===== config.mk =====
export PLATFORM = asap7
export DESIGN_NAME = fwd_hazard_ctrl
export DESIGN_NICKNAME = d
export VERILOG_FILES = /design/src/rtl/fwd_hazard_ctrl.sv
export SDC_FILE = /design/constraint.sdc
export NUM_CORES = 1
export LEC_CHECK = 0
export BUFFER_PORTS_ARGS = -buffer_cell BUFx2_ASAP7_75t_R
export CORE_UTILIZATION = 57
export CORNER = BC
export DETAILED_ROUTE_END_ITERATION = 16
export PLACE_DENSITY = 0.89
export SKIP_CTS_REPAIR_TIMING = 1
export SYNTH_ARGS = -nofsm -noshare
export SYNTH_HDL_FRONTEND = slang
export SYNTH_SLANG_ARGS = --single-unit

===== constraint.sdc =====
# times in ps, capacitances in fF
create_clock -name clk -period 314 [get_ports clk]
set_clock_uncertainty 5 [all_clocks]
set_input_delay 47.1 -clock clk [delete_from_list [all_inputs] [get_ports clk]]
set_output_delay 47.1 -clock clk [all_outputs]
set_load 3 [all_outputs]

===== src/rtl/fwd_hazard_ctrl.sv =====
// fwd_hazard_ctrl: forwarding and hazard controller for a 5-stage pipeline.
// Keeps a shadow copy of the destination, regwrite and memread fields of the EX, MEM
// and WB stages. From that shadow it drives the EX operand forwarding selects and the
// ID branch-comparator forwarding, and it raises the load-use and branch stalls and
// the IF flush for taken branches.
// Ports:
//   clk, reset                      rising-edge clock, asynchronous active-high reset
//   id_valid, id_rs, id_rt          ID instruction is real; its source registers
//   id_uses_rs, id_uses_rt          the instruction actually reads rs / rt
//   id_dst, id_regwrite, id_memread ID destination, register-file write, load
//   id_is_branch, br_taken          beq/bne in ID and the ID comparator result
//   stall, pc_write, idex_bubble    hold PC and IF/ID, with a nop inserted into ID/EX
//   if_flush                        squash the instruction in IF
//   fwd_a_sel, fwd_b_sel            EX operand mux selects (00 regfile, 01 WB, 10 MEM)
//   br_fwd_a, br_fwd_b              ID comparator operand takes the MEM ALU result
//   stall_count                     saturating count of stall cycles
module fwd_hazard_ctrl #(
    parameter int unsigned RA_W  = 5,
    parameter int unsigned CNT_W = 32
) (
    input  logic             clk,
    input  logic             reset,
    input  logic             id_valid,
    input  logic [RA_W-1:0]  id_rs,
    input  logic [RA_W-1:0]  id_rt,
    input  logic             id_uses_rs,
    input  logic             id_uses_rt,
    input  logic [RA_W-1:0]  id_dst,
    input  logic             id_regwrite,
    input  logic             id_memread,
    input  logic             id_is_branch,
    input  logic             br_taken,
    output logic             stall,
    output logic             pc_write,
    output logic             idex_bubble,
    output logic             if_flush,
    output logic [1:0]       fwd_a_sel,
    output logic [1:0]       fwd_b_sel,
    output logic             br_fwd_a,
    output logic             br_fwd_b,
    output logic [CNT_W-1:0] stall_count
);

    localparam logic [1:0] SEL_REG = 2'b00;
    localparam logic [1:0] SEL_WB  = 2'b01;
    localparam logic [1:0] SEL_MEM = 2'b10;

    logic [RA_W-1:0]  r_ex_rs, r_ex_rt, r_ex_dst;
    logic             r_ex_rw, r_ex_mr;
    logic [RA_W-1:0]  r_mem_dst;
    logic             r_mem_rw, r_mem_mr;
    logic [RA_W-1:0]  r_wb_dst;
    logic             r_wb_rw;
    logic [CNT_W-1:0] r_stall_count;

    logic w_hz_rs, w_hz_rt, w_stall;

    // Stall contribution of one effective source operand; $0 never creates a hazard.
    function automatic logic src_hazard(
        input logic            eff,
        input logic [RA_W-1:0] x,
        input logic            is_br,
        input logic            ex_rw,
        input logic            ex_mr,
        input logic [RA_W-1:0] ex_dst,
        input logic            mem_mr,
        input logic [RA_W-1:0] mem_dst
    );
        logic load_use, br_alu, br_load;
        load_use = ex_mr && (ex_dst == x);
        br_alu   = is_br && ex_rw && !ex_mr && (ex_dst == x);
        br_load  = is_br && mem_mr && (mem_dst == x);
        return eff && (x != '0) && (load_use || br_alu || br_load);
    endfunction

    // EX operand select; a load sitting in MEM has no data yet, so it only forwards from WB.
    function automatic logic [1:0] ex_sel(
        input logic [RA_W-1:0] src,
        input logic            mem_rw,
        input logic            mem_mr,
        input logic [RA_W-1:0] mem_dst,
        input logic            wb_rw,
        input logic [RA_W-1:0] wb_dst
    );
        if (src == '0)                                   return SEL_REG;
        else if (mem_rw && !mem_mr && (mem_dst == src))  return SEL_MEM;
        else if (wb_rw && (wb_dst == src))               return SEL_WB;
        else                                             return SEL_REG;
    endfunction

    // Hazard detection, forwarding and flush decode.
    always_comb begin
        w_hz_rs = src_hazard(id_valid && id_uses_rs, id_rs, id_is_branch,
                             r_ex_rw, r_ex_mr, r_ex_dst, r_mem_mr, r_mem_dst);
        w_hz_rt = src_hazard(id_valid && id_uses_rt, id_rt, id_is_branch,
                             r_ex_rw, r_ex_mr, r_ex_dst, r_mem_mr, r_mem_dst);
        w_stall = w_hz_rs || w_hz_rt;

        stall       = w_stall;
        pc_write    = !w_stall;
        idex_bubble = w_stall;
        if_flush    = id_valid && id_is_branch && br_taken && !w_stall;

        fwd_a_sel = ex_sel(r_ex_rs, r_mem_rw, r_mem_mr, r_mem_dst, r_wb_rw, r_wb_dst);
        fwd_b_sel = ex_sel(r_ex_rt, r_mem_rw, r_mem_mr, r_mem_dst, r_wb_rw, r_wb_dst);

        br_fwd_a = id_is_branch && r_mem_rw && !r_mem_mr && (r_mem_dst == id_rs) && (id_rs != '0);
        br_fwd_b = id_is_branch && r_mem_rw && !r_mem_mr && (r_mem_dst == id_rt) && (id_rt != '0);

        stall_count = r_stall_count;
    end

    // Shadow pipeline; EX takes a bubble when ID is stalled or empty.
    always_ff @(posedge clk or posedge reset) begin
        if (reset) begin
            r_ex_rs   <= '0;
            r_ex_rt   <= '0;
            r_ex_dst  <= '0;
            r_ex_rw   <= 1'b0;
            r_ex_mr   <= 1'b0;
            r_mem_dst <= '0;
            r_mem_rw  <= 1'b0;
            r_mem_mr  <= 1'b0;
            r_wb_dst  <= '0;
            r_wb_rw   <= 1'b0;
        end else begin
            if (w_stall || !id_valid) begin
                r_ex_rs  <= '0;
                r_ex_rt  <= '0;
                r_ex_dst <= '0;
                r_ex_rw  <= 1'b0;
                r_ex_mr  <= 1'b0;
            end else begin
                r_ex_rs  <= id_rs;
                r_ex_rt  <= id_rt;
                r_ex_dst <= id_dst;
                r_ex_rw  <= id_regwrite;
                r_ex_mr  <= id_memread;
            end
            r_mem_dst <= r_ex_dst;
            r_mem_rw  <= r_ex_rw;
            r_mem_mr  <= r_ex_mr;
            r_wb_dst  <= r_mem_dst;
            r_wb_rw   <= r_mem_rw;
        end
    end

    // Saturating stall-cycle counter.
    always_ff @(posedge clk or posedge reset) begin
        if (reset) begin
            r_stall_count <= '0;
        end else if (w_stall && (r_stall_count != '1)) begin
            r_stall_count <= r_stall_count + CNT_W'(1);
        end
    end

endmodule


Word-level counts from Yosys, hierarchy flattened:

Cells that the tools add are included.

* add/sub/neg operators: 1
* equality and inequality tests: 9
* muxes and demuxes: 11
* reductions and logical operators: 44

Operators by type and width (number)
* $eq 5x5->1: 8
* $add 32x1->32 const B: 1
* $ne 32x32->1 const B: 1
* $logic_and 1x1->1: 30
* $mux 5: 3
* $logic_not 5->1: 2
* $reduce_bool 5->1: 2
* $mux 2: 4
* $logic_or 1x1->1: 6
* $logic_not 1->1: 4
* $mux 1: 4

* register bits: 62
* input port bits: 24
* output and inout port bits: 42
* word-level logic and storage cells: 76

Logic depth before layout (Yosys ltp):

Gate-level depths: netlist (run 1).

* depth in word-level cells: 9
* depth in mapped cells: 10
* mapped depth without buffers: 8

Worst setup path before layout (run 1):

Ideal clock, no wire load.

* path kind: flip-flop to output port
* from: reg r_mem_dst[3]
* to: out if_flush
* arrival time: 235.0 ps
* required time: 261.9 ps
* setup slack: 26.9 ps
* cell stages (with the launch flop): 9
* path buffers: 2
* path through: DFFASRHQNx1 > XOR2x2 > AND5x1 > AO32x1 > AO22x2 > INVx2 > BUFx3 > BUFx2 > AND4x1

* cells in the longest elaborated chain, start to end: 7
* elaborated cells between the ends (all ways): 11
* those cells by class: eq/ne (2); reduce/logical (9)

Ends and longest elaborated chain
* start: declaration: line 50 `logic [RA_W-1:0] r_mem_dst;`
* start signal: assignment: line 140 `r_mem_dst <= r_ex_dst;`
* $eq 5x5->1: line 72 `br_load = is_br && mem_mr && (mem_dst == x);`
* $logic_and 1x1->1: line 72
* $logic_or 1x1->1: line 73 `return eff && (x != '0) && (load_use || br_alu || br_load);`
* $logic_and 1x1->1: line 73
* $logic_or 1x1->1 (*): line 97 `w_stall = w_hz_rs || w_hz_rt;`
* net idex_bubble: line 35 `output logic idex_bubble,`
* $logic_not 1->1 (*): line 102 `if_flush = id_valid && id_is_branch && br_taken && !w_stall;`
* $logic_and 1x1->1 (*): line 102
* end: declaration: line 36 `output logic if_flush,`

Mark *: on every way through the listed nets, which the timed path passes. The rest lies on a longest branch.

Final worst setup path (run 1):

* from: reg r_ex_dst[4]
* to: out pc_write

* cells in the longest elaborated chain, start to end: 7
* elaborated cells between the ends (all ways): 14
* those cells by class: eq/ne (2); reduce/logical (12)

Ends and longest elaborated chain
* start: declaration: line 48 `logic [RA_W-1:0] r_ex_rs, r_ex_rt, r_ex_dst;`
* start signal: assignment: line 136 `r_ex_dst <= id_dst;`
* $eq 5x5->1: line 70, 71
* $logic_and 1x1->1 (on tied branches): line 70, 71
* $logic_or 1x1->1 (2 in a row): line 73
* $logic_and 1x1->1: line 73
* $logic_or 1x1->1 (*): line 97
* $logic_not 1->1 (*): line 100 `pc_write = !w_stall;`
* end: declaration: line 34 `output logic pc_write,`

Every way passes the cells marked *; elsewhere a longest branch is shown, timed or not.

==> results.toml, run 1 <==
[synthesis]
ys_ff_latch = 62
yosys_warnings = 1
ys_seq_area_frac = 0.4808
syn_avg_cell_area_sq_um = 0.1557
syn_inst = 314
netlist_area_sq_um = 48.89
ys_types = 29

[cts]
clockBufferDepth = 2
clock-root-buffer = "BUFx2"
clock_sinks = 62
cts_tree = "built"
cts_buffers = 9
clk_latency_ps = 44
htreeDepth = 3
clk_pin_slew_ps = 23

[power_and_ir_drop]
p_per_area_nw_per_um2 = 8863
power.total_mw = 0.5347
ir_drop_mv = 3.323
leakage_nw = 32.30

[routing]
vias = 3279
drc = 0
ant_nets = 0
drtIter0Drc = 53
wirelength_microns = 866
vias_per_cell = 6.234
drt_first_pass_iters = 2
wire_per_inst_microns = 1.646

[placement]
port_buffers = 65
place_hpwl_microns = 679.5
place_area_sq_um = 57.75
gp_congestion = 0.5430

[final_layout]
nets = 477
final_util = 0.7117
regArea_sq_um = 23.50
post-route-cell-area_sq_um = 60.33
fill_cells = 418
multi_input_area_sq_um = 21.93
n_antenna_cell = 0
layout_commonest_cell = "BUFx2"
layout_common_cells = "BUFx2, DFFASRHQNx1, TIEHIx1, INVx1, XNOR2x2"
drive_above_1_share = 0.3668
syn_to_final_growth_pct = 23.41

[timing]
drv_slew = 0
hold_viol = 0
period_needed_ps = 306.6
fin_crit_sh = 0.9765
worst_pin_slew_ps = 202.2
fin_tns_setup_ps = 0
slew_headroom = 0.3681
max_freq_ghz = 3.261
setup_violations = 0

[die]
die_area_sq_um = 126.8
dieWidth_microns = 11.26
rows = 34
core_area_sq_um = 84.77
io-pin-count = 66
start_util = 0.5767
die_h_microns = 11.26

[run]
drv_cap = 0

[global_route]
grtUsageTotal = 0.08611
grt_pass1_wl_mm = 1.402
grt_max_degree = 63
overflow = 0
grt_pass1_vias = 3159

[worst_hold_path]
hp-class = "input pin to flop"
holdPathStages = 2
hold_start = "id_dst[0]"
min_to = "r_ex_dst[0]"

[setup_path]
reg2reg_to = "stall_count[3]"
reg2regPathDepth = 7
crit_fanout = 26
cp-end-kind = "primary output"
startpoint_type = "flop"
critPathKind = "flop to primary output"
timing.rr.start = "stall_count[1]"
arrival_ps = 255
r2r_setup_slack_ps = 35
cp.required_ps = 262

[status]
status = "finished clean"
Yosys cell counts, drive strengths merged:
cell / number / area, sq um
OA21: 4 / 0.4082
AND4: 8 / 0.8165
BUF: 12 / 0.9477
OR5: 9 / 1.050
XOR2: 20 / 3.208
OR4: 17 / 1.735
AND2: 6 / 0.5249
TIEHI: 1 / 0.04374
XNOR2: 41 / 6.721
OAI21: 7 / 0.8165
AO221: 1 / 0.1458
AO32: 1 / 0.1166
AND5: 3 / 0.3499
OA211: 1 / 0.1166
NAND2: 3 / 0.2624
OR2: 6 / 0.5249
AO22: 1 / 0.1458
OR3: 28 / 2.479
INV: 56 / 2.464
OAI22: 1 / 0.1458
AND3: 21 / 1.837
DFFASRHQN: 62 / 23.50
AOI22: 1 / 0.1458
NOR2: 3 / 0.2624
AOI21: 1 / 0.1166
power by group:
group | internal (mW) | total (mW) | switching, mW
Combinational | 0.0556 | 0.106 | 0.0499
Sequential | 0.208 | 0.221 | 0.0125
Clock | 0.102 | 0.208 | 0.106
Total | 0.366 | 0.535 | 0.168
state kept, by name (all words and copies together) (netlist names):
signal       flops
stall_count     32
r_wb_rw          1
r_mem_rw         1
r_ex_rs          5
r_ex_mr          1
r_wb_dst         5
r_mem_mr         1
r_mem_dst        5
r_ex_dst         5
r_ex_rt          5
r_ex_rw          1
metal layers:
metal	global-route usage	wire, microns	vias up
M7	0	0	-
M6	0	0	0
M5	0.03854	55	0
M4	0.02551	72	55
M3	0.1822	461	200
M2	0.1762	277	1791
M1	-	-	1233
logic make-up (layout without fill, tap and decap cells):
family / after synthesis / count (layout) / synth area share
other: 1 / 62 / 0.0008947
XOR/XNOR: 61 / 61 / 0.2031
AND/OR/NAND/NOR: 104 / 104 / 0.2013
AO/OA/AOI/OAI: 18 / 18 / 0.04414
flip-flops: 62 / 62 / 0.4808
buffers and inverters: 68 / 151 / 0.06979
cell type report:
class                   count  area share
multi-input cells         183      0.3635
well taps                  68     0.03287
clock inverters             2    0.002658
clock buffers              14     0.02368
inverters                  56     0.04108
tie cells                  62     0.04495
repair buffers             79      0.1017
flip-flops and latches     62      0.3896
worst max-delay path, stage by stage (launching register included):
cell	delay (ps)
DFFASRHQNx1	53
XNOR2x2	29
OR4x1	25
OR3x1	22
NAND2x1	10
AO22x2	20
INVx2	9
BUFx6f	21
BUFx2	22
worst max-delay path by stage:
| stage | startpoint | slack (ps) | depth (start not counted) | to |
|---|---|---|---|---|
| floorplan | r_mem_dst[3] | 27 | 8 | if_flush |
| global placement | id_rs[1] | 35 | 10 | stall_count[3] |
| detailed placement | id_rs[1] | 31 | 10 | stall_count[3] |
| CTS | r_mem_dst[3] | -12 | 7 | pc_write |
| global route | r_ex_dst[1] | -0.8 | 8 | pc_write |
| finish | r_ex_dst[4] | 7 | 8 | pc_write |
metrics by stage:
step | hold slack (ps) | instances | setup WS [ps]
floorplan | 27.33 | 375 | 26.94
global placement | 28.82 | 500 | 35.44
detailed placement | 29.13 | 500 | 30.58
CTS | 3.544 | 516 | -12.00
global route | 0.6344 | 526 | -0.7745
finish | 4.902 | 526 | 7.386
Power figures use the tool's default switching activity.
==> run 2, diff against run 1 <==
- SKIP_CTS_REPAIR_TIMING: 1 -> not set
- clock period: 314 -> 300 ps (I/O delays scaled with it)
==> results.toml, run 2 (synthesis gave the netlist of run 1 again) <==
[status]
status = "finished clean"

[final_layout]
final_util = 0.7248
largest_register_ffs = 32
n_antenna_cell = 0
post-route-cell-area_sq_um = 61.44
fill_cells = 388
drive_above_1_share = 0.3856
layout_common_cells = "BUFx2, DFFASRHQNx1, TIEHIx1, INVx1, XNOR2x2"
layout_commonest_cell = "BUFx2"
syn_to_final_growth_pct = 25.68
nets = 491

[setup_path]
cp-end-kind = "primary output"
reg2regPathDepth = 7
crit_fanout = 6
arrival_ps = 242
cp.required_ps = 250
startpoint_type = "flop"
critPathKind = "flop to primary output"

[global_route]
grt_max_degree = 63
grt_pass1_wl_mm = 1.393
grt_pass1_vias = 3169
overflow = 0
grtUsageTotal = 0.08656

[die]
die_area_sq_um = 126.8
rows = 34
io-pin-count = 66
start_util = 0.5767
dieWidth_microns = 11.26
core_area_sq_um = 84.77
die_h_microns = 11.26

[routing]
ant_nets = 0
drc = 0
vias_per_cell = 6.235
vias = 3367
wire_per_inst_microns = 1.624
wirelength_microns = 877
drtIter0Drc = 91
drt_first_pass_iters = 4

[power_and_ir_drop]
power.total_mw = 0.5556
leakage_nw = 33.72
ir_drop_mv = 3.337
p_per_area_nw_per_um2 = 9043

[timing]
max_freq_ghz = 3.428
setup_violations = 0
hold_viol = 0
worst_pin_slew_ps = 197.9
fin_crit_sh = 0.9723
grt_setup_unrepaired = "false"
drv_slew = 0
period_needed_ps = 291.7
slew_headroom = 0.3815
fin_tns_setup_ps = 0

[worst_hold_path]
holdPathStages = 2
hp-class = "input pin to flop"

[placement]
place_hpwl_microns = 664
port_buffers = 65
place_area_sq_um = 58.22
gp_congestion = 0.5378

[cts]
clock-root-buffer = "BUFx2"
clk_pin_slew_ps = 24
cts_buffers = 9
clock_sinks = 62
clockBufferDepth = 2
cts_tree = "built"
htreeDepth = 3
clk_latency_ps = 46

[run]
drv_cap = 0
run 2: metrics by stage:
| stage | cells | hold slack (ps) | worst slack [ps] |
|---|---|---|---|
| 3_3_place_gp | 504 | 28.06 | 25.51 |
| 3_5_place_dp | 504 | 28.01 | 22.70 |
| 2_1_floorplan | 375 | 27.33 | 15.04 |
| 6_report | 540 | 7.842 | 8.324 |
| 5_1_grt | 540 | 4.815 | 0.5807 |
| 4_1_cts | 529 | 1.168 | 0.5481 |
run 2: worst paths after layout:
check | slack [ps] | endpoint | startpoint
worst max register to register | 16 | stall_count[3] | stall_count[4]
worst max-delay path | 8 | if_flush | r_mem_dst[3]
worst min register to register | 25 | r_wb_rw | r_mem_rw
min in group asynchronous | 34 | stall_count[26] | reset
max in group asynchronous | 213 | r_mem_dst[3] | reset
worst min-delay path | 8 | r_ex_rs[3] | id_rs[3]
run 2: where the power goes:
part | internal (mW) | switching [mW]
logic | 0.0602 | 0.0538
registers | 0.218 | 0.0126
clock network | 0.0932 | 0.118
run 2: layer usage:
metal / global-route usage / share of wire / wire, microns
M2: 0.1772 / 0.31 / 273
M3: 0.1859 / 0.54 / 473
M4: 0.02519 / 0.094 / 82
M5: 0.03519 / 0.054 / 47
M6: 0 / 0 / 0
M7: 0 / 0 / 0
run 2: layout make-up:
cell class,instances,area (sq um),area share
tap,68,1.983,0.03227
clock buffer,12,1.181,0.01922
multi-input combinational,183,21.93,0.3569
clock inverter,4,0.3499,0.005695
sequential,62,23.50,0.3825
timing repair buffer,93,7.261,0.1182
inverter,56,2.522,0.04105
tie,62,2.712,0.04414
run 2: repair_timing:
action | in CTS | in global routing
hold buffers | 0 | 7
endpoints found under the setup margin | 2 | 1
gates resized for setup | 3 | 0
setup buffers | 9 | 4
endpoints found under the hold margin | 0 | 7
gates cloned | 0 | 0
run 2: worst max-delay path, cell delays in order (launching register included):
cell,delay [ps]
DFFASRHQNx1,54
XOR2x2,25
AND5x1,21
AO32x1,23
AO22x2,25
INVx5,9
AND4x1,22
BUFx2,17
==> run 3, diff against run 2 <==
- BUFFER_PORTS_ARGS: -buffer_cell BUFx2_ASAP7_75t_R -> -buffer_cell BUFx4_ASAP7_75t_R
==> results.toml, run 3 (synthesis gave the netlist of run 1 again) <==
[timing]
worst_pin_slew_ps = 201.8
period_needed_ps = 289.8
setup_violations = 0
slew_headroom = 0.3693
grt_setup_unrepaired = "false"
hold_viol = 0
fin_crit_sh = 0.9660
whs_ps = 8.117
fin_tns_setup_ps = 0
max_freq_ghz = 3.451
drv_slew = 0

[final_layout]
nets = 478
drive_above_1_share = 0.3682
syn_to_final_growth_pct = 27.44
n_antenna_cell = 0
post-route-cell-area_sq_um = 62.30
layout_common_cells = "BUFx4, DFFASRHQNx1, TIEHIx1, INVx1, XNOR2x2"
layout_commonest_cell = "BUFx4"
largest_register_ffs = 32

[routing]
wl_m4_microns = 87
wirelength_m2_microns = 284
wl_m3_microns = 471
drt_first_pass_iters = 2
drtIter0Drc = 67
drc = 0
ant_nets = 0
wire_per_inst_microns = 1.689
vias_per_cell = 6.362
vias = 3353
wirelength_microns = 890

[global_route]
grt_pass1_wl_mm = 1.476
grt_max_degree = 63
grt_pass1_vias = 3199
grtUsageTotal = 0.09157
overflow = 0

[setup_path]
max_stage_delay_ps = 54
cp.required_ps = 250
setup.worst_path.end = "if_flush"
cp-startpoint = "r_mem_dst[1]"
crit_family = "flip-flops"
timing.rr.start = "stall_count[4]"
r2r_setup_slack_ps = 17
reg2reg_to = "stall_count[3]"
cp.depth = 7
cp-end-kind = "primary output"
cp_cell_sequence = "XOR2x2 -> AND5x1 -> AO32x1 -> AO22x2 -> INVx4 -> AND4x1 -> BUFx4"
crit_fanout = 3
path_buf_inv = 2
cp_slowest_cell = "DFFASRHQNx1"
critPathKind = "flop to primary output"
arrival_ps = 240
reg2regPathDepth = 7
startpoint_type = "flop"

[die]
dieWidth_microns = 11.26
io-pin-count = 66
die_h_microns = 11.26
rows = 34
die_area_sq_um = 126.8
core_area_sq_um = 84.77
start_util = 0.5767

[cts]
htreeDepth = 3
clock_sinks = 62
cts_tree = "built"
clk_latency_ps = 44
cts_buffers = 9
clk_pin_slew_ps = 22
clock-root-buffer = "BUFx2"
clockBufferDepth = 2

[power_and_ir_drop]
leakage_nw = 35.31
p_per_area_nw_per_um2 = 9043
ir_drop_mv = 3.194

[placement]
place_area_sq_um = 60.03
port_buffers = 65
place_hpwl_microns = 678.8
gp_congestion = 0.5456

[run]
drv_cap = 0

[status]
status = "finished clean"

[worst_hold_path]
hp-class = "input pin to flop"
-- run 3: cell type report --
| cell class | count | area, sq um |
|---|---|---|
| Clock buffer | 14 | 1.385 |
| Clock inverter | 2 | 0.1604 |
| Fill cell | 391 | 22.47 |
| Inverter | 56 | 2.508 |
| Multi-Input combinational cell | 183 | 21.93 |
| Sequential cell | 62 | 23.50 |
| Tap cell | 68 | 1.983 |
| Tie cell | 62 | 2.712 |
| Timing Repair Buffer | 80 | 8.121 |
-- run 3: worst register-to-register path, stage by stage (launching register included) --
cell and delay, ps:
DFFASRHQNx1 53, OR5x1 46, OR3x2 34, OR3x1 34, NOR2x1 25, BUFx6f 25, OR5x1 28, XNOR2x2 21
-- run 3: worst min path at each step --
| stage | from | to | cells past startpoint |
|---|---|---|---|
| 2_1_floorplan | r_mem_rw | r_wb_rw | 1 |
| 3_3_place_gp | r_mem_rw | r_wb_rw | 1 |
| 3_5_place_dp | r_mem_rw | r_wb_rw | 1 |
| 4_1_cts | id_dst[1] | r_ex_dst[1] | 2 |
| 5_1_grt | id_dst[2] | r_ex_dst[2] | 2 |
| 6_report | id_dst[1] | r_ex_dst[1] | 2 |
-- run 3: routing by layer --
metal,up-vias,part of all wire,GRT usage
M4,55,0.098,0.02519
M3,243,0.53,0.1891
M1,1237,-,-
M2,1818,0.32,0.1982
M6,0,0,0
M7,-,0,0
M5,0,0.052,0.03720
-- run 3: timing repair --
item                       in CTS  in global routing
hold buffers                    0                  0
gates resized for setup         2                  0
setup endpoints to repair       2                  0
setup buffers                   8                  0
-- run 3: power by group --
part	internal (mW)	leakage, nW	switching, mW
registers	0.218	6.67	0.0128
logic	0.0654	27.5	0.0529
clock network	0.104	1.13	0.110
total	0.387	35.3	0.176
-- run 3: metrics by stage --
| stage | power, mW | setup WS (ps) | instances | util |
|---|---|---|---|---|
| 6_report | 0.5634 | 10.20 | 527 | 0.7350 |
| 3_5_place_dp | 0.3516 | 24.46 | 503 | 0.7081 |
| 5_1_grt | 0.5807 | 3.148 | 527 | 0.7350 |
| 3_3_place_gp | 0.3499 | 26.56 | 503 | 0.7081 |
| 4_1_cts | 0.5636 | 11.15 | 527 | 0.7350 |
| 2_1_floorplan | 0.3178 | 15.04 | 375 | - |
